$ cat config.mk
export PLATFORM = asap7
export DESIGN_NAME = bcd_time_counter
export DESIGN_NICKNAME = d
export VERILOG_FILES = /design/src/rtl/time_pkg.sv /design/src/rtl/bcd_mod_cnt.sv /design/src/rtl/bcd_time_counter.sv
export SDC_FILE = /design/constraint.sdc
export NUM_CORES = 1
export LEC_CHECK = 0
export BUFFER_PORTS_ARGS = -buffer_cell BUFx4_ASAP7_75t_R
export CORE_MARGIN = 1
export CORE_UTILIZATION = 30
export CORNER = WC
export CTS_CLUSTER_SIZE = 8
export DETAILED_ROUTE_END_ITERATION = 10
export HOLD_SLACK_MARGIN = 15.0
export PLACE_DENSITY = 0.49
export SETUP_SLACK_MARGIN = 30.0
export SLEW_MARGIN = 25
export SYNTH_ARGS = -nofsm -noshare
export SYNTH_HDL_FRONTEND = slang
export SYNTH_HIERARCHICAL = 1
export SYNTH_MINIMUM_KEEP_SIZE = 0
export SYNTH_SLANG_ARGS = --single-unit
$ cat constraint.sdc
# times in ps, capacitances in fF
create_clock -name clk_in -period 1790 [get_ports clk_in]
set_clock_uncertainty 15 [all_clocks]
set_input_delay 89.5 -clock clk_in [delete_from_list [all_inputs] [get_ports clk_in]]
set_output_delay 89.5 -clock clk_in [all_outputs]
set_load 2 [all_outputs]
$ cat src/rtl/time_pkg.sv
// Shared BCD types, constants and helpers for the time-of-day counter.
package time_pkg;

    localparam int unsigned BCD_DIGIT_W = 4;
    localparam int unsigned BCD_PAIR_W  = 2 * BCD_DIGIT_W;

    typedef logic [BCD_DIGIT_W-1:0] bcd_digit_t;

    typedef struct packed {
        bcd_digit_t tens;
        bcd_digit_t units;
    } bcd2_t;

    typedef enum logic {
        S_IDLE = 1'b0,
        S_ACK  = 1'b1
    } ld_state_t;

    localparam bcd2_t      BCD_59        = 8'h59;
    localparam bcd_digit_t SEC_DIGIT_MAX = 4'd9;

    // True when both digits are decimal and the pair does not exceed max.
    function automatic logic bcd_valid(input bcd2_t value, input bcd2_t max);
        return (value.tens <= SEC_DIGIT_MAX) && (value.units <= SEC_DIGIT_MAX) &&
               ({value.tens, value.units} <= {max.tens, max.units});
    endfunction

    function automatic bcd2_t bcd_inc(input bcd2_t v);
        bcd2_t r;
        if (v.units == SEC_DIGIT_MAX) begin
            r.tens  = v.tens + 4'd1;
            r.units = 4'd0;
        end else begin
            r.tens  = v.tens;
            r.units = v.units + 4'd1;
        end
        return r;
    endfunction

    function automatic bcd2_t to_bcd(input int unsigned v);
        bcd2_t r;
        r.tens  = BCD_DIGIT_W'(v / 10);
        r.units = BCD_DIGIT_W'(v % 10);
        return r;
    endfunction

endpackage

$ cat src/rtl/bcd_mod_cnt.sv
// Two-digit BCD modulo counter; wraps to 00 after {TENS_MAX, UNITS_MAX_AT_TOP}.
module bcd_mod_cnt #(
    parameter int unsigned TENS_MAX         = 5,
    parameter int unsigned UNITS_MAX_AT_TOP = 9
) (
    input  logic       clk_in,
    input  logic       rst,
    input  logic       inc,
    input  logic       load,
    input  logic [7:0] load_val,
    output logic [7:0] value,
    output logic       wrap_c
);
    import time_pkg::*;

    localparam bcd2_t TOP = {BCD_DIGIT_W'(TENS_MAX), BCD_DIGIT_W'(UNITS_MAX_AT_TOP)};

    bcd2_t value_q;
    logic  at_top_c;

    assign at_top_c = (value_q == TOP);
    assign wrap_c   = inc && at_top_c;
    assign value    = value_q;

    // Load has priority over increment.
    always_ff @(posedge clk_in or posedge rst) begin
        if (rst) begin
            value_q <= '0;
        end else if (load) begin
            value_q <= load_val;
        end else if (inc) begin
            value_q <= at_top_c ? bcd2_t'('0) : bcd_inc(value_q);
        end
    end

endmodule

$ cat src/rtl/bcd_time_counter.sv
// HH:MM:SS BCD time-of-day counter with req/ack time load and run/pause.
// Optional alarm (ports alarm_set/alarm_hh/alarm_mm/alarm_out) built when TIME_ALARM_EN is defined.
module bcd_time_counter #(
    parameter int unsigned TICK_DIV = 1,
    parameter int unsigned HOUR_MAX = 23
) (
    input  logic       clk_in,
    input  logic       rst,
    input  logic       tick_in,
    input  logic       run,
    input  logic       load_req,
    input  logic [7:0] load_hh,
    input  logic [7:0] load_mm,
    input  logic [7:0] load_ss,
    output logic       load_ack,
    output logic       load_err,
    output logic [7:0] hh_bcd,
    output logic [7:0] mm_bcd,
    output logic [7:0] ss_bcd,
    output logic       min_pulse,
    output logic       day_pulse
`ifdef TIME_ALARM_EN
    ,
    input  logic       alarm_set,
    input  logic [7:0] alarm_hh,
    input  logic [7:0] alarm_mm,
    output logic       alarm_out
`endif
);
    import time_pkg::*;

    localparam int unsigned           PRESC_W    = 8;
    localparam logic [PRESC_W-1:0]    PRESC_TOP  = PRESC_W'(TICK_DIV - 1);
    localparam bcd2_t                 HH_MAX_BCD = to_bcd(HOUR_MAX);

    ld_state_t          state_q, state_d;
    logic               ack_d;
    logic               capture_c;
    logic               load_ok_c;
    logic               do_load_c;
    logic [PRESC_W-1:0] presc_q;
    logic               tick_cnt_c;
    logic               step_c;
    logic               step_en_c;
    logic               ss_wrap_c, mm_wrap_c, hh_wrap_c;

    // Load handshake: one capture per request, ack held until req drops.
    always_comb begin
        state_d   = state_q;
        ack_d     = 1'b0;
        capture_c = 1'b0;
        case (state_q)
            S_IDLE: begin
                if (load_req) begin
                    state_d   = S_ACK;
                    ack_d     = 1'b1;
                    capture_c = 1'b1;
                end
            end
            S_ACK: begin
                if (load_req) begin
                    ack_d = 1'b1;
                end else begin
                    state_d = S_IDLE;
                end
            end
            default: state_d = S_IDLE;
        endcase
    end

    always_ff @(posedge clk_in or posedge rst) begin
        if (rst) begin
            state_q  <= S_IDLE;
            load_ack <= 1'b0;
        end else begin
            state_q  <= state_d;
            load_ack <= ack_d;
        end
    end

    assign load_ok_c = bcd_valid(load_hh, HH_MAX_BCD) &&
                       bcd_valid(load_mm, BCD_59) &&
                       bcd_valid(load_ss, BCD_59);
    assign do_load_c = capture_c && load_ok_c;

    // Prescaler; any capture discards a coincident second step.
    assign tick_cnt_c = run && tick_in;
    assign step_c     = tick_cnt_c && (presc_q == PRESC_TOP);
    assign step_en_c  = step_c && !capture_c;

    always_ff @(posedge clk_in or posedge rst) begin
        if (rst) begin
            presc_q <= '0;
        end else if (do_load_c) begin
            presc_q <= '0;
        end else if (tick_cnt_c) begin
            presc_q <= step_c ? '0 : presc_q + PRESC_W'(1);
        end
    end

    bcd_mod_cnt #(.TENS_MAX(5), .UNITS_MAX_AT_TOP(9)) u_ss (
        .clk_in   (clk_in),
        .rst      (rst),
        .inc      (step_en_c),
        .load     (do_load_c),
        .load_val (load_ss),
        .value    (ss_bcd),
        .wrap_c   (ss_wrap_c)
    );

    bcd_mod_cnt #(.TENS_MAX(5), .UNITS_MAX_AT_TOP(9)) u_mm (
        .clk_in   (clk_in),
        .rst      (rst),
        .inc      (ss_wrap_c),
        .load     (do_load_c),
        .load_val (load_mm),
        .value    (mm_bcd),
        .wrap_c   (mm_wrap_c)
    );

    bcd_mod_cnt #(.TENS_MAX(HOUR_MAX / 10), .UNITS_MAX_AT_TOP(HOUR_MAX % 10)) u_hh (
        .clk_in   (clk_in),
        .rst      (rst),
        .inc      (mm_wrap_c),
        .load     (do_load_c),
        .load_val (load_hh),
        .value    (hh_bcd),
        .wrap_c   (hh_wrap_c)
    );

    always_ff @(posedge clk_in or posedge rst) begin
        if (rst) begin
            load_err  <= 1'b0;
            min_pulse <= 1'b0;
            day_pulse <= 1'b0;
        end else begin
            load_err  <= capture_c && !load_ok_c;
            min_pulse <= ss_wrap_c;
            day_pulse <= hh_wrap_c;
        end
    end

`ifdef TIME_ALARM_EN
    bcd2_t alarm_hh_q, alarm_mm_q;
    bcd2_t mm_next_c, hh_next_c;
    logic  alarm_hit_c;

    // Predict the post-step time so the pulse lines up with the step edge.
    always_comb begin
        mm_next_c   = mm_wrap_c ? bcd2_t'('0) : bcd_inc(mm_bcd);
        hh_next_c   = hh_wrap_c ? bcd2_t'('0) : (mm_wrap_c ? bcd_inc(hh_bcd) : bcd2_t'(hh_bcd));
        alarm_hit_c = ss_wrap_c && (mm_next_c == alarm_mm_q) && (hh_next_c == alarm_hh_q);
    end

    always_ff @(posedge clk_in or posedge rst) begin
        if (rst) begin
            alarm_hh_q <= '0;
            alarm_mm_q <= '0;
            alarm_out  <= 1'b0;
        end else begin
            if (alarm_set && bcd_valid(alarm_hh, HH_MAX_BCD) && bcd_valid(alarm_mm, BCD_59)) begin
                alarm_hh_q <= alarm_hh;
                alarm_mm_q <= alarm_mm;
            end
            alarm_out <= alarm_hit_c;
        end
    end
`endif

endmodule
$ cat asap7_excerpts/config.mk
# Some lines of asap7/config.mk
# The design's config.mk overrides what is set with ?=.
export DONT_USE_CELLS          = *x1p*_ASAP7* *xp*_ASAP7*
export DONT_USE_CELLS          += SDF* ICG*
export PLACE_DENSITY ?= 0.60
export MIN_ROUTING_LAYER       ?= M2
export MIN_CLK_ROUTING_LAYER   ?= M4
export MAX_ROUTING_LAYER       ?= M7
$ cat asap7_excerpts/tech.lef
# Some lines of asap7/lef/asap7_tech_1x_201209.lef
LAYER M1
  TYPE ROUTING ;
  DIRECTION VERTICAL ;
  PITCH 0.036 ;
  WIDTH 0.018 ;
END M1
LAYER M2
  TYPE ROUTING ;
  DIRECTION HORIZONTAL ;
  WIDTH 0.018 ;
  PITCH 0.045 0.036 ;
END M2
LAYER M3
  TYPE ROUTING ;
  DIRECTION VERTICAL ;
  PITCH 0.036 ;
  WIDTH 0.018 ;
END M3
LAYER M4
  TYPE ROUTING ;
  DIRECTION HORIZONTAL ;
  PITCH 0.048 ;
  WIDTH 0.024 ;
END M4
LAYER M5
  TYPE ROUTING ;
  DIRECTION VERTICAL ;
  PITCH 0.048 ;
  WIDTH 0.024 ;
END M5
LAYER M6
  TYPE ROUTING ;
  DIRECTION HORIZONTAL ;
  PITCH 0.064 ;
  WIDTH 0.032 ;
END M6
LAYER M7
  TYPE ROUTING ;
  DIRECTION VERTICAL ;
  PITCH 0.064 ;
  WIDTH 0.032 ;
  TYPE ROUTING ;
  DIRECTION VERTICAL ;
END M7
# Some lines of asap7/lef/asap7sc7p5t_28_R_1x_220121a.lef
SITE asap7sc7p5t
  CLASS CORE ;
  SIZE 0.054 BY 0.270 ;
END asap7sc7p5t
$ cat asap7_excerpts/setRC.tcl
# Some lines of asap7/setRC.tcl
# Resistance in kohm and capacitance in fF, per um of wire. Final timing uses extracted values instead.
set_layer_rc -layer M2 -resistance 4.62311E-02 -capacitance 1.84542E-01
set_layer_rc -layer M3 -resistance 3.63251E-02 -capacitance 1.53955E-01
set_layer_rc -layer M4 -resistance 2.03083E-02 -capacitance 1.89434E-01
set_layer_rc -layer M5 -resistance 1.93005E-02 -capacitance 1.71593E-01
set_layer_rc -layer M6 -resistance 1.18619E-02 -capacitance 1.76146E-01
set_layer_rc -layer M7 -resistance 1.25311E-02 -capacitance 1.47030E-01
set_wire_rc -signal -resistance 3.23151E-02 -capacitance 1.73323E-01
set_wire_rc -clock -resistance 5.13971E-02 -capacitance 1.44549E-01
$ cat asap7_excerpts/cells.lib
/* An excerpt, not the whole library; the values are those that the flow read. It holds, for a
   selection of cell families, the type with the most total area after synthesis of the first run.
   It also covers part of the worst setup path after layout of the first run. Delay tables are given
   for some arcs of that path, cut to the rows and columns near its slews and loads. Of an arc's
   conditions, only those that set its delay on the path are kept. Further tables are examples, with
   their first few index points only. Units and nominal conditions, the same in each file, are given
   once. Everything else is left out. */
/* asap7/lib/NLDM/asap7sc7p5t_AO_RVT_SS_nldm_211120.lib.gz */
library (asap7sc7p5t_AO_RVT_SS_nldm_211120) {
  delay_model : table_lookup;
  capacitive_load_unit (1,ff);
  leakage_power_unit : "1pW";
  time_unit : "1ps";
  voltage_unit : "1V";
  input_threshold_pct_fall : 50;
  input_threshold_pct_rise : 50;
  nom_temperature : 100;
  nom_voltage : 0.63;
  output_threshold_pct_fall : 50;
  output_threshold_pct_rise : 50;
  slew_lower_threshold_pct_fall : 10;
  slew_lower_threshold_pct_rise : 10;
  slew_upper_threshold_pct_fall : 90;
  slew_upper_threshold_pct_rise : 90;
  operating_conditions (PVT_0P63V_100C) {
    process : 1;
    temperature : 100;
    voltage : 0.63;
  }
  lu_table_template (delay_template_7x7_x1) {
    variable_1 : input_net_transition;
    variable_2 : total_output_net_capacitance;
  }
  cell (AO221x1_ASAP7_75t_R) {
    area : 0.1458;
    pin (Y) {
      direction : output;
      function : "(A1 * A2) + (B1 * B2) + (C)";
      timing () {
        related_pin : "B1";
        timing_sense : positive_unate;
        timing_type : combinational;
        when : "(A1 * !A2 * B2 * !C)";
        cell_rise (delay_template_7x7_x1) {
          index_1 ("10, 20, 40");
          index_2 ("0.72, 1.44");
          values ( \
            "34.9417, 40.8222", \
            "38.0224, 43.8871", \
            "44.6973, 50.5483" \
          );
        }
      }
    }
    pin (A1) {
      direction : input;
      capacitance : 0.437155;
    }
    pin (A2) {
      direction : input;
      capacitance : 0.404668;
    }
    pin (B1) {
      direction : input;
      capacitance : 0.483656;
    }
    pin (B2) {
      direction : input;
      capacitance : 0.451061;
    }
    pin (C) {
      direction : input;
      capacitance : 0.447895;
    }
  }
}
/* asap7/lib/NLDM/asap7sc7p5t_INVBUF_RVT_SS_nldm_220122.lib.gz */
library (asap7sc7p5t_INVBUF_RVT_SS_nldm_211120) {
  cell (INVx1_ASAP7_75t_R) {
    area : 0.04374;
    leakage_power () {
      value : 707.158;
    }
    pin (Y) {
      direction : output;
      function : "!A";
    }
    pin (A) {
      direction : input;
      capacitance : 0.578766;
    }
  }
}
/* asap7/lib/NLDM/asap7sc7p5t_SEQ_RVT_SS_nldm_220123.lib */
library (asap7sc7p5t_SEQ_RVT_SS_nldm_220123) {
  lu_table_template (delay_template_7x7) {
    variable_1 : input_net_transition;
    variable_2 : total_output_net_capacitance;
  }
  power_lut_template (passive_power_template_7x1) {
    variable_1 : input_transition_time;
  }
  cell (DFFASRHQNx1_ASAP7_75t_R) {
    area : 0.37908;
    leakage_power () {
      value : 4004.39;
    }
    pin (QN) {
      direction : output;
      function : "IQN";
      timing () {
        related_pin : "CLK";
        timing_sense : non_unate;
        timing_type : rising_edge;
        cell_rise (delay_template_7x7) {
          index_1 ("20, 40, 80");
          index_2 ("1.44, 2.88, 5.76");
          values ( \
            "89.1247, 102.605, 124.919", \
            "96.0466, 109.524, 131.846", \
            "106.946, 120.426, 142.748" \
          );
        }
      }
    }
    pin (CLK) {
      direction : input;
      capacitance : 0.433982;
      internal_power () {
        when : "(!D * !RESETN * !SETN * !QN)";
        rise_power (passive_power_template_7x1) {
          index_1 ("5, 10, 20");
          values ( \
            "0.212268, 0.210696, 0.208206" \
          );
        }
      }
    }
    pin (D) {
      direction : input;
      capacitance : 0.527811;
    }
    pin (RESETN) {
      direction : input;
      capacitance : 0.704025;
    }
    pin (SETN) {
      direction : input;
      capacitance : 1.02641;
    }
    ff (IQN,IQNN) {
      clear : "!SETN";
      clocked_on : "CLK";
      next_state : "!D";
      preset : "!RESETN";
    }
  }
}
/* asap7/lib/NLDM/asap7sc7p5t_SIMPLE_RVT_SS_nldm_211120.lib.gz */
library (asap7sc7p5t_SIMPLE_RVT_SS_nldm_211120) {
  lu_table_template (delay_template_7x7_x1) {
    variable_1 : input_net_transition;
    variable_2 : total_output_net_capacitance;
  }
  cell (AND3x1_ASAP7_75t_R) {
    area : 0.08748;
    pin (Y) {
      direction : output;
      function : "(A * B * C)";
      timing () {
        related_pin : "A";
        timing_sense : positive_unate;
        timing_type : combinational;
        cell_rise (delay_template_7x7_x1) {
          index_1 ("20, 40");
          index_2 ("1.44, 2.88, 5.76");
          values ( \
            "42.2546, 52.4902, 71.4648", \
            "48.0964, 58.3239, 77.2968" \
          );
        }
      }
    }
    pin (A) {
      direction : input;
      capacitance : 0.548668;
    }
    pin (B) {
      direction : input;
      capacitance : 0.511133;
    }
    pin (C) {
      direction : input;
      capacitance : 0.510343;
    }
  }
  cell (AND4x1_ASAP7_75t_R) {
    area : 0.10206;
    pin (Y) {
      direction : output;
      function : "(A * B * C * D)";
      timing () {
        related_pin : "C";
        timing_sense : positive_unate;
        timing_type : combinational;
        cell_rise (delay_template_7x7_x1) {
          index_1 ("40, 80");
          index_2 ("0.72, 1.44, 2.88");
          values ( \
            "49.8562, 56.3401, 67.2773", \
            "56.5809, 63.245, 74.4758" \
          );
        }
      }
    }
    pin (A) {
      direction : input;
      capacitance : 0.553061;
    }
    pin (B) {
      direction : input;
      capacitance : 0.510941;
    }
    pin (C) {
      direction : input;
      capacitance : 0.507309;
    }
    pin (D) {
      direction : input;
      capacitance : 0.526481;
    }
  }
  cell (AND5x1_ASAP7_75t_R) {
    area : 0.11664;
    pin (Y) {
      direction : output;
      function : "(A * B * C * D * E)";
      timing () {
        related_pin : "E";
        timing_sense : positive_unate;
        timing_type : combinational;
        cell_rise (delay_template_7x7_x1) {
          index_1 ("20, 40, 80, 160");
          index_2 ("5.76, 11.52, 23.04");
          values ( \
            "94.8604, 132.645, 206.566", \
            "98.1136, 135.908, 209.819", \
            "103.575, 141.381, 215.307", \
            "111.814, 150.005, 224.008" \
          );
        }
      }
    }
    pin (A) {
      direction : input;
      capacitance : 0.481024;
    }
    pin (B) {
      direction : input;
      capacitance : 0.433086;
    }
    pin (C) {
      direction : input;
      capacitance : 0.431762;
    }
    pin (D) {
      direction : input;
      capacitance : 0.431474;
    }
    pin (E) {
      direction : input;
      capacitance : 0.469494;
    }
  }
  cell (AND5x2_ASAP7_75t_R) {
    area : 0.2916;
    pin (Y) {
      direction : output;
      function : "(A * B * C * D * E)";
      timing () {
        related_pin : "E";
        timing_sense : positive_unate;
        timing_type : combinational;
        cell_rise (delay_template_7x7_x1) {
          index_1 ("20, 40");
          index_2 ("5.76, 11.52, 23.04");
          values ( \
            "77.3268, 98.0299, 136.018", \
            "81.2352, 101.884, 139.911" \
          );
        }
      }
    }
    pin (A) {
      direction : input;
      capacitance : 0.930814;
    }
    pin (B) {
      direction : input;
      capacitance : 0.885103;
    }
    pin (C) {
      direction : input;
      capacitance : 0.912315;
    }
    pin (D) {
      direction : input;
      capacitance : 0.881985;
    }
    pin (E) {
      direction : input;
      capacitance : 0.86807;
    }
  }
  cell (OR3x1_ASAP7_75t_R) {
    area : 0.08748;
    leakage_power () {
      value : 1201.74;
    }
    pin (Y) {
      direction : output;
      function : "(A) + (B) + (C)";
    }
    pin (A) {
      direction : input;
      capacitance : 0.549179;
    }
    pin (B) {
      direction : input;
      capacitance : 0.510903;
    }
    pin (C) {
      direction : input;
      capacitance : 0.511424;
    }
  }
  cell (XNOR2x2_ASAP7_75t_R) {
    area : 0.16038;
    leakage_power () {
      value : 3279.96;
    }
    pin (Y) {
      direction : output;
      function : "(A * B) + (!A * !B)";
    }
    pin (A) {
      direction : input;
      capacitance : 0.902191;
    }
    pin (B) {
      direction : input;
      capacitance : 0.858791;
    }
  }
}
# [Yosys cells after proc, flatten, opt, wreduce, memory -nomap -nowiden]
# Index checks and enable logic that the tools add are counted.
[classes] add_sub_neg=7 magnitude_cmp=9 eq_ne=6 n_mux=17 reduce_logical=29
[op_table] operator="two-way mux 8 bit" n=15
[op_table] operator="adder 4 x 1 -> 4 bit, second input constant" n=6
[op_table] operator="less-or-equal comparator 4 bit, second input constant" n=6
[op_table] operator="equality test 8 x 7 -> 1 bit, second input constant" n=2
[op_table] operator="less-or-equal comparator 8 x 7 -> 1 bit, second input constant" n=2
[op_table] operator="logical AND 1 bit" n=16
[op_table] operator="equality test 4 bit, second input constant" n=3
[op_table] operator="nonzero test 3 bit" n=3
[op_table] operator="adder 8 x 1 -> 8 bit, second input constant" n=1
[op_table] operator="equality test 8 x 6 -> 1 bit, second input constant" n=1
[op_table] operator="less-or-equal comparator 8 x 6 -> 1 bit, second input constant" n=1
[op_table] operator="logical NOT 8 bit" n=1
[op_table] operator="nonzero test 2 bit" n=4
[op_table] operator="AND reduction 2 bit" n=3
[op_table] operator="logical NOT 1 bit" n=2
[op_table] operator="two-way mux 1 bit" n=2
[word_totals] reg_bits=36 output_inout_bits=28 word_cells=79

# [Logic depth before layout (Yosys ltp)]
# Gate-level depths: netlist of the first run.
[depth] ltp_word=8 depth_mapped=12

# [Cells and area by module]
# Netlist of the first run, hierarchy kept.
[modules_own_cells] mod="bcd_mod_cnt (u_mm ...)" n_inst=2 cells_each=66 area_each_um2=8.500
[modules_own_cells] mod="bcd_time_counter" n_inst=1 cells_each=63 area_each_um2=9.273
[modules_own_cells] mod="bcd_mod_cnt (u_hh)" n_inst=1 cells_each=62 area_each_um2=8.150

# [Worst setup path before layout of the first run]
# No wires, ideal clock.
[synth_path] path_kind="flip-flop to flip-flop" from="reg presc_q[5]" to="reg u_hh.value_q (netlist bit u_hh/value[7])" setup_ps=35.8 arrival_time_ps=677.3 slack_ps=1061.9 stages_incl_launch_ff=11 path_buffers=0 period_less_slack_ps=728.1 cell_sequence="DFFASRHQNx1 > AND4x1 > AND5x1 > AND3x1 > AND5x1 > AND2x2 > AND5x1 > AND2x2 > AND5x2 > AND4x1 > AO221x1"
[synth_via] elab_chain_len=7
[synth_lines] item="start: declaration" line="bcd_time_counter.sv:41" rtl="logic [PRESC_W-1:0] presc_q;"
[synth_lines] item="start signal: assignment" line="bcd_time_counter.sv:97" rtl="presc_q <= step_c ? '0 : presc_q + PRESC_W'(1);"
[synth_lines] item="logical NOT 8 bit" line="bcd_time_counter.sv:88" rtl="assign step_c = tick_cnt_c && (presc_q == PRESC_TOP);"
[synth_lines] item="logical AND 1 bit" line="bcd_time_counter.sv:88"
[synth_lines] item="logical AND 1 bit" line="bcd_time_counter.sv:89" rtl="assign step_en_c = step_c && !capture_c;"
[synth_lines] item="via step_en_c" line="bcd_time_counter.sv:44" rtl="logic step_en_c;"
[synth_lines] item="logical AND 1 bit" line="bcd_mod_cnt.sv:22" rtl="assign wrap_c = inc && at_top_c;"
[synth_lines] item="via ss_wrap_c" line="bcd_time_counter.sv:45" rtl="logic ss_wrap_c, mm_wrap_c, hh_wrap_c;"
[synth_lines] item="logical AND 1 bit" line="bcd_mod_cnt.sv:22"
[synth_lines] item="via mm_wrap_c" line="bcd_time_counter.sv:45"
[synth_lines] item="nonzero test 2 bit (no line)"
[synth_lines] item="AND reduction 2 bit (no line)"
[synth_lines] item="end signal: assignment" line="bcd_mod_cnt.sv:30" rtl="value_q <= load_val;"
[synth_lines] item="end signal: assignment" line="bcd_mod_cnt.sv:32" rtl="value_q <= at_top_c ? bcd2_t'('0) : bcd_inc(value_q);"
[synth_lines] item="end: declaration" line="bcd_mod_cnt.sv:18" rtl="bcd2_t value_q;"
# The timed path passes the listed nets, and every way through them passes these cells.
# A chain may end at the register's enable or synchronous reset.

# [Final worst setup path of the first run]
# Same ends and word-level chain as after synthesis.

# [Use of the excerpt's cells after synthesis of the first run]
[synth_cell_usage] cell_type="DFFASRHQNx1" n=36 area_um2=13.647
[synth_cell_usage] cell_type="XNOR2x2" n=12 area_um2=1.925
[synth_cell_usage] cell_type="OR3x1" n=19 area_um2=1.662
[synth_cell_usage] cell_type="INVx1" n=36 area_um2=1.575
[synth_cell_usage] cell_type="AND3x1" n=11 area_um2=0.962
[synth_cell_usage] cell_type="AO221x1" n=5 area_um2=0.729
[synth_cell_usage] cell_type="AND4x1" n=4 area_um2=0.408
[synth_cell_usage] cell_type="AND5x1" n=3 area_um2=0.350
[synth_cell_usage] cell_type="AND5x2" n=1 area_um2=0.292
[synth_cell_usage] cell_type="types not in the excerpt (23)" n=130 area_um2=12.874
[synth_cell_usage] cell_type="total" n=257 area_um2=34.423

# [Cell delays on the worst setup path of the routed design of the first run]
# Loads are pin plus wire capacitance. Wire resistance can move a delay away from a plain table lookup.
[layout_path_start] path_kind="flip-flop to flip-flop" launch_clk_at_ps=78.6
[layout_arcs] cell_type="DFFASRHQNx1" arc="CLK to QN" edges="rise to rise" wire_delay_in_ps=0.0 input_transition_ps=33.4 output_load_fF=3.66 arc_delay_ps=113.2
[layout_arcs] cell_type="AND4x1" arc="C to Y" edges="rise to rise" wire_delay_in_ps=0.2 input_transition_ps=74.3 output_load_fF=0.66 arc_delay_ps=55.0
[layout_arcs] cell_type="AND5x1" arc="E to Y" edges="rise to rise" wire_delay_in_ps=0.1 input_transition_ps=22.8 output_load_fF=1.37 arc_delay_ps=66.5
[layout_arcs] cell_type="AND3x1" arc="A to Y" edges="rise to rise" wire_delay_in_ps=0.1 input_transition_ps=34.4 output_load_fF=3.96 arc_delay_ps=63.4
[layout_arcs] cell_type="AND5x1" arc="E to Y" edges="rise to rise" wire_delay_in_ps=0.8 input_transition_ps=66.9 output_load_fF=2.61 arc_delay_ps=81.0
[layout_arcs] cell_type="AND2x2" arc="A to Y" edges="rise to rise" wire_delay_in_ps=0.4 input_transition_ps=52.6 output_load_fF=4.66 arc_delay_ps=51.2
[layout_arcs] cell_type="AND5x1" arc="E to Y" edges="rise to rise" wire_delay_in_ps=0.7 input_transition_ps=42.5 output_load_fF=2.31 arc_delay_ps=75.8
[layout_arcs] cell_type="AND2x2" arc="A to Y" edges="rise to rise" wire_delay_in_ps=0.2 input_transition_ps=48.3 output_load_fF=3.82 arc_delay_ps=47.5
[layout_arcs] cell_type="AND5x2" arc="E to Y" edges="rise to rise" wire_delay_in_ps=0.6 input_transition_ps=36.1 output_load_fF=6.45 arc_delay_ps=82.7
[layout_arcs] cell_type="AND4x1" arc="C to Y" edges="rise to rise" wire_delay_in_ps=0.7 input_transition_ps=62.2 output_load_fF=0.50 arc_delay_ps=51.6
[layout_arcs] cell_type="AO221x1" arc="B1 to Y" edges="rise to rise" wire_delay_in_ps=0.0 input_transition_ps=20.9 output_load_fF=0.56 arc_delay_ps=37.0
[layout_path_end] arrival_time_ps=807.2 required_time_ps=1828.1 slack_ps=1020.8

==> flow_summary.ini, run 1 <==
[timing]
fin_crit_ps = 769
setup_tns_ps = 0
worst_hold_slack_ps = 30.8
finalCritPeriodShare_pct = 43.0
finalHoldViolCount = 0
maxSlewHeadroom_pct = 35.7
setup_viol = 0
rsz0062_at_grt = no
slew_viol_final = 0
max_freq_mhz = 1300
worstMarginPinSlew_ps = 206

[die]
initial_core_util_pct = 30.7
dieArea_um2 = 162
die_w_um = 12.7
placement_rows = 39
ioPinCount = 57
chipHeight_um = 12.7
core_area_um2 = 112

[synth]
syn_avg_cell_area_um2 = 0.134
netlist_area_um2 = 34.4
netlist-cell-type-count = 32
synth-seq-cells = 36
synthTopCellsByCount = DFFASRHQNx1, INVx1, OR3x1
ys_top_cells_by_area = DFFASRHQNx1, XNOR2x2, OR3x1, INVx1, OA211x2
ys_seq_area_share_pct = 39.6
synth_flop_cell = DFFASRHQNx1
yosys.area.top_type_share_pct = 39.6
yosysTopAreaCell = DFFASRHQNx1
synth_cells = 257
ys_warn_count = 35
synthArstFlopShare_pct = 100

[critical_path]
path_class = register to register
cpPeakStageDelay_ps = 113
r2r-end = u_hh/value[7]
cp.required_ps = 1828
reg2reg_from = presc_q[5]
cp_slowest_cell = DFFASRHQNx1
path_common_cell = AND5x1
critPathLaunchType = register
r2r_slack_ps = 1021
crit_fanout = 7
worst_setup_path_end_kind = register
worstPathArrival_ps = 807
crit_chain = AND4x1 -> AND5x1 -> AND3x1 -> AND5x1 -> AND2x2 -> AND5x1 -> AND2x2 -> AND5x2 -> AND4x1 -> AO221x1
reg2regPathDepth = 10

[cts]
clock-sinks = 36
cts_buffers = 5
cts_tree = done
clk_latency_ps = 79
cts.path.max_buffers = 2
ctsResizeCount = 0
htreeDepth = 2
clk_transition_reported_paths_ps = 33
root_buffer = BUFx4

[drt]
vias_per_cell = 6.22
vias = 2629
post-route-drc-count = 0
avgRoutedWirePerCell_um = 1.80
m2_length_um = 320
drtIter0Drc = 49
ant_nets = 0
dr_wl_m4_um = 50
drt_first_pass_iters = 4
wl_m3_um = 356
routed_wl_um = 761

[grt]
grt_pass1_vias = 2516
grt_util_all_layers_pct = 5.77
grt_pass1_wl_um = 1210
gr-total-overflow = 0
grt_start_max_net_pins = 34

[power_and_ir_drop]
power_leakage_nw = 513
ir_drop_v = 0.000388
p_total_mw = 0.0528
power.density_nw_per_um2 = 1210

[place]
dpl-instance-area_um2 = 42.8
numPortBuffers = 56
place_congestion = 0.536
hpwlAfterDp_um = 602

[worst_hold_path]
hold_end = u_ss/value[5]
min_from = load_ss[5]
min_path_cells = 3
holdCritPathClass = input pin to register

[final_layout]
area_delta_synth_final_pct = 27.0
diodes = 0
final_cell_area_um2 = 43.7
fill_cells = 635
drive_above_1_share_pct = 40.6
fin_nets = 373

[flow_run]
maxCapViolations = 0

[outcome]
status = finished clean
[per-layer routing]
metal	global-route usage (%)	share of wire, %
M2	13.6	42
M5	1.99	4.3
M7	0	0
M6	0	0
M3	10.9	47
M4	1.98	6.6
[through the flow]
stage | cells | util (%) | setup WS (ps)
CTS | 423 | 39.0 | 1020
global placement | 414 | 38.2 | 1033
floorplan | 289 | - | 1062
global route | 423 | 39.0 | 995
detailed placement | 414 | 38.2 | 1024
finish | 423 | 39.0 | 1021
[cells by family after synthesis]
logic type | after synthesis | synth area share [%]
DFF | 36 | 39.6
AOI/OAI and AO/OA | 51 | 16.5
xor gates and xnor gates | 13 | 6.06
other | 4 | 0.508
buffers and inverters | 53 | 9.11
and+or+nand+nor | 100 | 28.2
[layout by cell type, fill, tap and decap left out, drive strengths merged]
cell type / n
BUF: 66
INV: 43
DFFASRHQN: 36
TIEHI: 36
OR3: 19
AO21: 14
NAND2: 13
AND2: 12
XNOR2: 12
AND3: 12
OA211: 11
NOR2: 11
OA21: 10
OR2: 9
OR4: 9
AO221: 5
OAI21: 5
AND4: 4
OR5: 4
AOI22: 4
AND5: 4
NAND3: 3
XOR2: 1
AO32: 1
AO22: 1
[sequential cells by signal, indices dropped and copies added (netlist names)]
register / count
presc_q: 8
u_mm/value: 8
day_pulse: 1
u_ss/value: 8
state_q: 1
u_hh/value: 8
min_pulse: 1
load_err: 1
[worst max-delay path: cells and delay by family, from the launching register on]
kind / cells / cell delay [ps]
compound gates: 1 / 37
simple gates: 9 / 575
flops: 1 / 113
[report_power, final]
part	leakage (nW)	switching, mW	internal (mW)	total (mW)
clock	13.4	0.00629	0.00626	0.0126
sequential	94.1	0.00392	0.0202	0.0242
combinational	406	0.00621	0.00939	0.0160
[layout make-up]
cell class	count	area (um2)	share of cell area [%]
clock buffer	8	0.831	1.90
inverter	43	2.06	4.70
multi-input combinational	164	17.5	40.0
sequential	36	13.6	31.2
tap	78	2.27	5.20
tie	36	1.57	3.60
timing repair buffer	58	5.86	13.4
[timing repair]
action / 4_1_cts / 5_1_grt
hold buffers: 1 / 0
setup buffers: 0 / 0
endpoints found under the hold margin: 1 / 0
[worst max-delay path by stage]
stage,from,end,cells past startpoint
2_1_floorplan,presc_q[5],u_hh/value[7],10
3_3_place_gp,presc_q[5],u_hh/value[7],10
3_5_place_dp,presc_q[5],u_hh/value[7],10
4_1_cts,presc_q[5],u_hh/value[7],10
5_1_grt,presc_q[5],u_hh/value[7],10
6_report,presc_q[5],u_hh/value[7],10
Power figures use the tool's default switching activity.
==> inputs of run 2 (changes only) <==
--- a/config.mk
+++ b/config.mk
@@ -12,7 +12,7 @@
 export CTS_CLUSTER_SIZE = 8
 export DETAILED_ROUTE_END_ITERATION = 10
 export HOLD_SLACK_MARGIN = 15.0
-export PLACE_DENSITY = 0.49
+export PLACE_DENSITY = 0.5
 export SETUP_SLACK_MARGIN = 30.0
 export SLEW_MARGIN = 25
 export SYNTH_ARGS = -nofsm -noshare
==> constraint.sdc (replaced) <==
# times in ps, capacitances in fF
create_clock -name clk_in -period 655 [get_ports clk_in]
set_clock_uncertainty 15 [all_clocks]
set_input_delay 32.75 -clock clk_in [delete_from_list [all_inputs] [get_ports clk_in]]
set_output_delay 32.75 -clock clk_in [all_outputs]
set_load 2 [all_outputs]
==> run 2 against run 1 <==
Net effect: global-route usage is 0.50 points higher; non-clock buffer count grew 58; worst hold slack worse by 14 ps; wire length grew 6.6%; combinational power grew to 3.5 times the previous value; register-to-register slack worse by 970 ps; largest power group unchanged.
==> flow_summary.ini, run 2 (synthesized netlist as in run 1, its figures left out) <==
[outcome]
status = finished clean

[power_and_ir_drop]
p_seq_share_pct = 40.6
power_leakage_nw = 603
clkPwrFrac_pct = 23.3
ir_drop_v = 0.00130
p_int_mw = 0.104
comb_power_share_pct = 36.0
power.density_nw_per_um2 = 3150
power_switching_mw = 0.0489
sw_frac_of_total_pct = 31.9

[grt]
use_m3_pct = 12.7
globalRoutem2Util_pct = 14.3
grt_pass1_vias = 2760
gr-total-overflow = 0
grt_util_all_layers_pct = 6.27
grt_start_max_net_pins = 37
grt_most_used_layer = M2
grt_pass1_wl_um = 1320
grt_util_m4_pct = 1.64

[timing]
maxSlewHeadroom_pct = 49.7
slew_viol_final = 0
fin_crit_ps = 609
worstMarginPinSlew_ps = 161
max_freq_mhz = 1640
rsz0062_at_grt = yes
setup_tns_ps = 0
finalHoldViolCount = 0
setup_viol = 0
finalCritPeriodShare_pct = 93.0
layout_setup_ws_ps = 46.0

[critical_path]
crit_fanout = 5
crit_chain = AND4x1 -> AND5x1 -> AND3x4 -> AND5x2 -> AND2x4 -> BUFx6f -> INVx3 -> OR5x1 -> OR4x2 -> NAND3x1
critPathLaunchType = register
path_class = register to register
cp_slowest_cell = DFFASRHQNx1
worst_setup_path_end_kind = register
cp.required_ps = 691
worstPathArrival_ps = 645
cpPeakStageDelay_ps = 94

[drt]
drt_first_pass_iters = 4
drtIter0Drc = 46
avgRoutedWirePerCell_um = 1.69
vias_per_cell = 6.02
routed_wl_um = 811
vias = 2895
post-route-drc-count = 0
ant_nets = 0

[cts]
clk_latency_ps = 81
htreeDepth = 2
root_buffer = BUFx4
cts_buffers = 5
cts_tree = done
cts.path.max_buffers = 2
clock-sinks = 36
clk_transition_reported_paths_ps = 39

[die]
dieArea_um2 = 162
initial_core_util_pct = 30.7
placement_rows = 39
chipHeight_um = 12.7
core_area_um2 = 112
ioPinCount = 57
die_w_um = 12.7

[final_layout]
layout_commonest_cell = BUFx4
layout_common_cells = BUFx4, BUFx2, DFFASRHQNx1, TIEHIx1, INVx1
drive_above_1_share_pct = 50.4
diodes = 0
stdcell_count = 481
fin_nets = 431
area_delta_synth_final_pct = 41.7
post-route-util_pct = 43.5

[place]
numPortBuffers = 56
place_congestion = 0.527
hpwlAfterDp_um = 615
dp_cells = 423
dp_slack_ps = 7.69

[worst_hold_path]
holdCritPathClass = input pin to register

[flow_run]
maxCapViolations = 0
## run 2: power by group through the flow
| stage | Combinational (mW) | Sequential (mW) | Clock, mW |
|---|---|---|---|
| after floorplan | 0.0348 | 0.0659 | 0 |
| after global placement | 0.0519 | 0.0637 | 0 |
| after detailed placement | 0.0522 | 0.0637 | 0 |
| after CTS | 0.0554 | 0.0625 | 0.0362 |
| after global routing | 0.0584 | 0.0631 | 0.0379 |
| final | 0.0553 | 0.0624 | 0.0358 |
## run 2: repair_timing
item                                    in CTS  in global routing
pin swaps                                    2                  5
resized for setup                            0                  2
hold buffers                                40                  0
endpoints found under the setup margin       6                  8
endpoints found under the hold margin       63                  0
setup buffers                                5                  5
## run 2: worst paths after layout
| check | from | slack (ps) | to | cells past startpoint |
|---|---|---|---|---|
| worst max register to register | presc_q[5] | 46 | u_mm/value[6] | 10 |
| min in group asynchronous | rst | 26 | u_hh/value[1] | 4 |
| worst min register to register | presc_q[1] | 92 | presc_q[1] | 2 |
| worst min-delay path | run | 17 | presc_q[1] | 4 |
| worst max-delay path | presc_q[5] | 46 | u_mm/value[6] | 10 |
| max in group asynchronous | rst | 540 | presc_q[4] | 4 |
## run 2: layout make-up
| cell class | count | area, um2 |
|---|---|---|
| fill | 645 | 63.2 |
| multi-input combinational | 164 | 18.1 |
| sequential | 36 | 13.6 |
| timing repair buffer | 116 | 10.2 |
| tap | 78 | 2.27 |
| inverter | 43 | 2.08 |
| tie | 36 | 1.57 |
| clock buffer | 6 | 0.714 |
| clock inverter | 2 | 0.160 |
## run 2: through the flow
step	hold WS [ps]	area [um2]	total power, mW
finish	17.0	48.8	0.154
global route	16.3	48.8	0.159
CTS	16.3	48.4	0.154
detailed placement	40.1	44.1	0.116
global placement	40.0	44.1	0.116
floorplan	-1.11	36.5	0.101
## run 2: metal layers
layer	routed length, um	vias to the layer above	share of wire, %
M1	-	1130	-
M2	333	1603	41
M3	405	116	50
M4	40	42	4.9
M5	31	2	3.8
M6	0	2	0
M7	0	-	0
## run 2: worst max-delay path: cells and delay by family (launching register included)
| kind | cells | cell delay (ps) |
|---|---|---|
| buffers and inverters | 2 | 36 |
| DFF | 1 | 94 |
| and+or+nand+nor | 8 | 432 |
==> inputs of run 3 (changes only) <==
--- a/config.mk
+++ b/config.mk
@@ -7,12 +7,12 @@
 export LEC_CHECK = 0
 export BUFFER_PORTS_ARGS = -buffer_cell BUFx4_ASAP7_75t_R
 export CORE_MARGIN = 1
-export CORE_UTILIZATION = 30
+export CORE_UTILIZATION = 35
 export CORNER = WC
 export CTS_CLUSTER_SIZE = 8
 export DETAILED_ROUTE_END_ITERATION = 10
 export HOLD_SLACK_MARGIN = 15.0
-export PLACE_DENSITY = 0.5
+export PLACE_DENSITY = 0.57
 export SETUP_SLACK_MARGIN = 30.0
 export SLEW_MARGIN = 25
 export SYNTH_ARGS = -nofsm -noshare
==> constraint.sdc (replaced) <==
# times in ps, capacitances in fF
create_clock -name clk_in -period 515 [get_ports clk_in]
set_clock_uncertainty 15 [all_clocks]
set_input_delay 25.75 -clock clk_in [delete_from_list [all_inputs] [get_ports clk_in]]
set_output_delay 25.75 -clock clk_in [all_outputs]
set_load 2 [all_outputs]
==> run 3 against run 2 <==
Net effect: the flow now finishes with violations (setup timing); die area is 12% lower; clock power grew 6%; first-iteration DRC count fell by 30%; sequential share of layout area is 1.7 points lower; sequential cell count did not move; global-route usage rose by 0.72 points; setup slack lost 130 ps; critical path type unchanged; largest cell class unchanged; largest power group unchanged.
==> flow_summary.ini, run 3 (synthesized netlist as in run 1, its figures left out) <==
[outcome]
status = complete, but fails checks
violations = setup timing

[cts]
root_buffer = BUFx2
clock-sinks = 36
cts.path.max_buffers = 2
clk_transition_reported_paths_ps = 57
htreeDepth = 2
clk_latency_ps = 79
cts_buffers = 5
cts_tree = done

[timing]
setup_viol = 21
worstMarginPinSlew_ps = 161
maxSlewHeadroom_pct = 49.6
finalHoldViolCount = 0
fin_crit_ps = 603
max_freq_mhz = 1660
finalCritPeriodShare_pct = 117
layout_setup_ws_ps = -87.7
rsz0062_at_grt = yes
slew_viol_final = 0

[die]
core_area_um2 = 96.1
ioPinCount = 57
chipHeight_um = 11.9
die_w_um = 11.9
placement_rows = 36
initial_core_util_pct = 35.8
dieArea_um2 = 142

[final_layout]
drive_above_1_share_pct = 55.4
fill_cells = 542
fin_nets = 474
layout_common_cells = BUFx2, BUFx4, DFFASRHQNx1, TIEHIx1, INVx1
post-route-util_pct = 54.0
diodes = 0
layout_commonest_cell = BUFx2
final_cell_area_um2 = 51.9
area_delta_synth_final_pct = 50.7

[critical_path]
worst_setup_path_end_kind = register
cp.required_ps = 555
path_class = register to register
crit_fanout = 7
worstPathArrival_ps = 643
critPathLaunchType = register

[grt]
grt_pass1_wl_um = 1270
grt_start_max_net_pins = 24
gr-total-overflow = 0
grt_util_all_layers_pct = 6.99
grt_util_m4_pct = 2.34
globalRoutem2Util_pct = 15.9
use_m3_pct = 13.7
grt_pass1_vias = 2796
grt_most_used_layer = M2

[worst_hold_path]
holdCritPathClass = input pin to asynchronous set/reset pin

[drt]
drtIter0Drc = 32
vias = 2994
vias_per_cell = 5.78
avgRoutedWirePerCell_um = 1.51
post-route-drc-count = 0
ant_nets = 0
drt_first_pass_iters = 4
routed_wl_um = 780

[place]
hpwlAfterDp_um = 596
numPortBuffers = 56
dpl-instance-area_um2 = 46.2
place_congestion = 0.585

[flow_run]
maxCapViolations = 0

[power_and_ir_drop]
power_leakage_nw = 678
power.density_nw_per_um2 = 3670
ir_drop_v = 0.00131
run 3: cell types whose count changed in the layout (fill, tap and decap cells not counted), sizes merged:
| cell | delta |
|---|---|
| BUF | +44 |
| INV | -1 |
run 3: layer usage:
layer / up-vias / share of wire, % / wire, um
M1: 1216 / - / -
M7: - / 0 / 0
M6: 0 / 0 / 0
M4: 37 / 6.5 / 51
M5: 0 / 4.2 / 33
M3: 123 / 47 / 370
M2: 1618 / 42 / 324
run 3: layout make-up:
class / instances / area (um2) / area share, %
well taps: 72 / 2.10 / 4.05
multi-input cells: 164 / 18.1 / 34.9
inverters: 43 / 2.08 / 4.02
clock inverters: 1 / 0.0729 / 0.141
tie cells: 36 / 1.57 / 3.04
repair buffers: 159 / 13.6 / 26.3
clock buffers: 7 / 0.642 / 1.24
flip-flops and latches: 36 / 13.6 / 26.3
run 3: worst paths after layout:
path	from	endpoint	slack (ps)	depth (start not counted)
min reg2reg	presc_q[1]	presc_q[1]	94	2
max in group asynchronous	rst	presc_q[1]	403	4
max	presc_q[5]	u_hh/value[7]	-88	10
max reg2reg	presc_q[5]	u_hh/value[7]	-88	10
min	rst	u_mm/value[3]	17	4
min in group clk_in	load_mm[5]	u_mm/value[5]	21	5
run 3: stage by stage:
step | power (mW) | setup slack (ps) | setup TNS [ps] | hold WS (ps) | std cells
final | 0.190 | -87.7 | -1238 | 17.2 | 518
after global routing | 0.198 | -102 | -1544 | 15.1 | 518
after CTS | 0.191 | -91.3 | -1257 | 15.1 | 512
after detailed placement | 0.149 | -95.7 | -1156 | 32.2 | 447
after global placement | 0.148 | -91.5 | -1106 | 32.3 | 447
after floorplan | 0.128 | -137 | -1482 | -8.11 | 289
run 3: report_power, final:
part | switching (mW) | total (mW) | internal (mW)
clock network | 0.0216 | 0.0378 | 0.0163
logic | 0.0310 | 0.0749 | 0.0433
registers | 0.00764 | 0.0777 | 0.0700
total | 0.0602 | 0.190 | 0.130
run 3: critical path: stages (launching register included):
cell and delay, ps:
DFFASRHQNx1 96, AND4x1 49, AND5x1 61, AND3x4 43, AND5x2 50, AND2x4 33
AND5x2 49, AND2x4 35, AND5x2 61, AND4x1 50, AO221x1 36
run 3: timing repair:
item,4_1_cts,5_1_grt
hold buffers,53,5
endpoints found under the setup margin,22,24
pin swaps,17,3
hold endpoints to repair,63,5
gates cloned,0,0
setup buffers,4,1
gates resized for setup,12,1
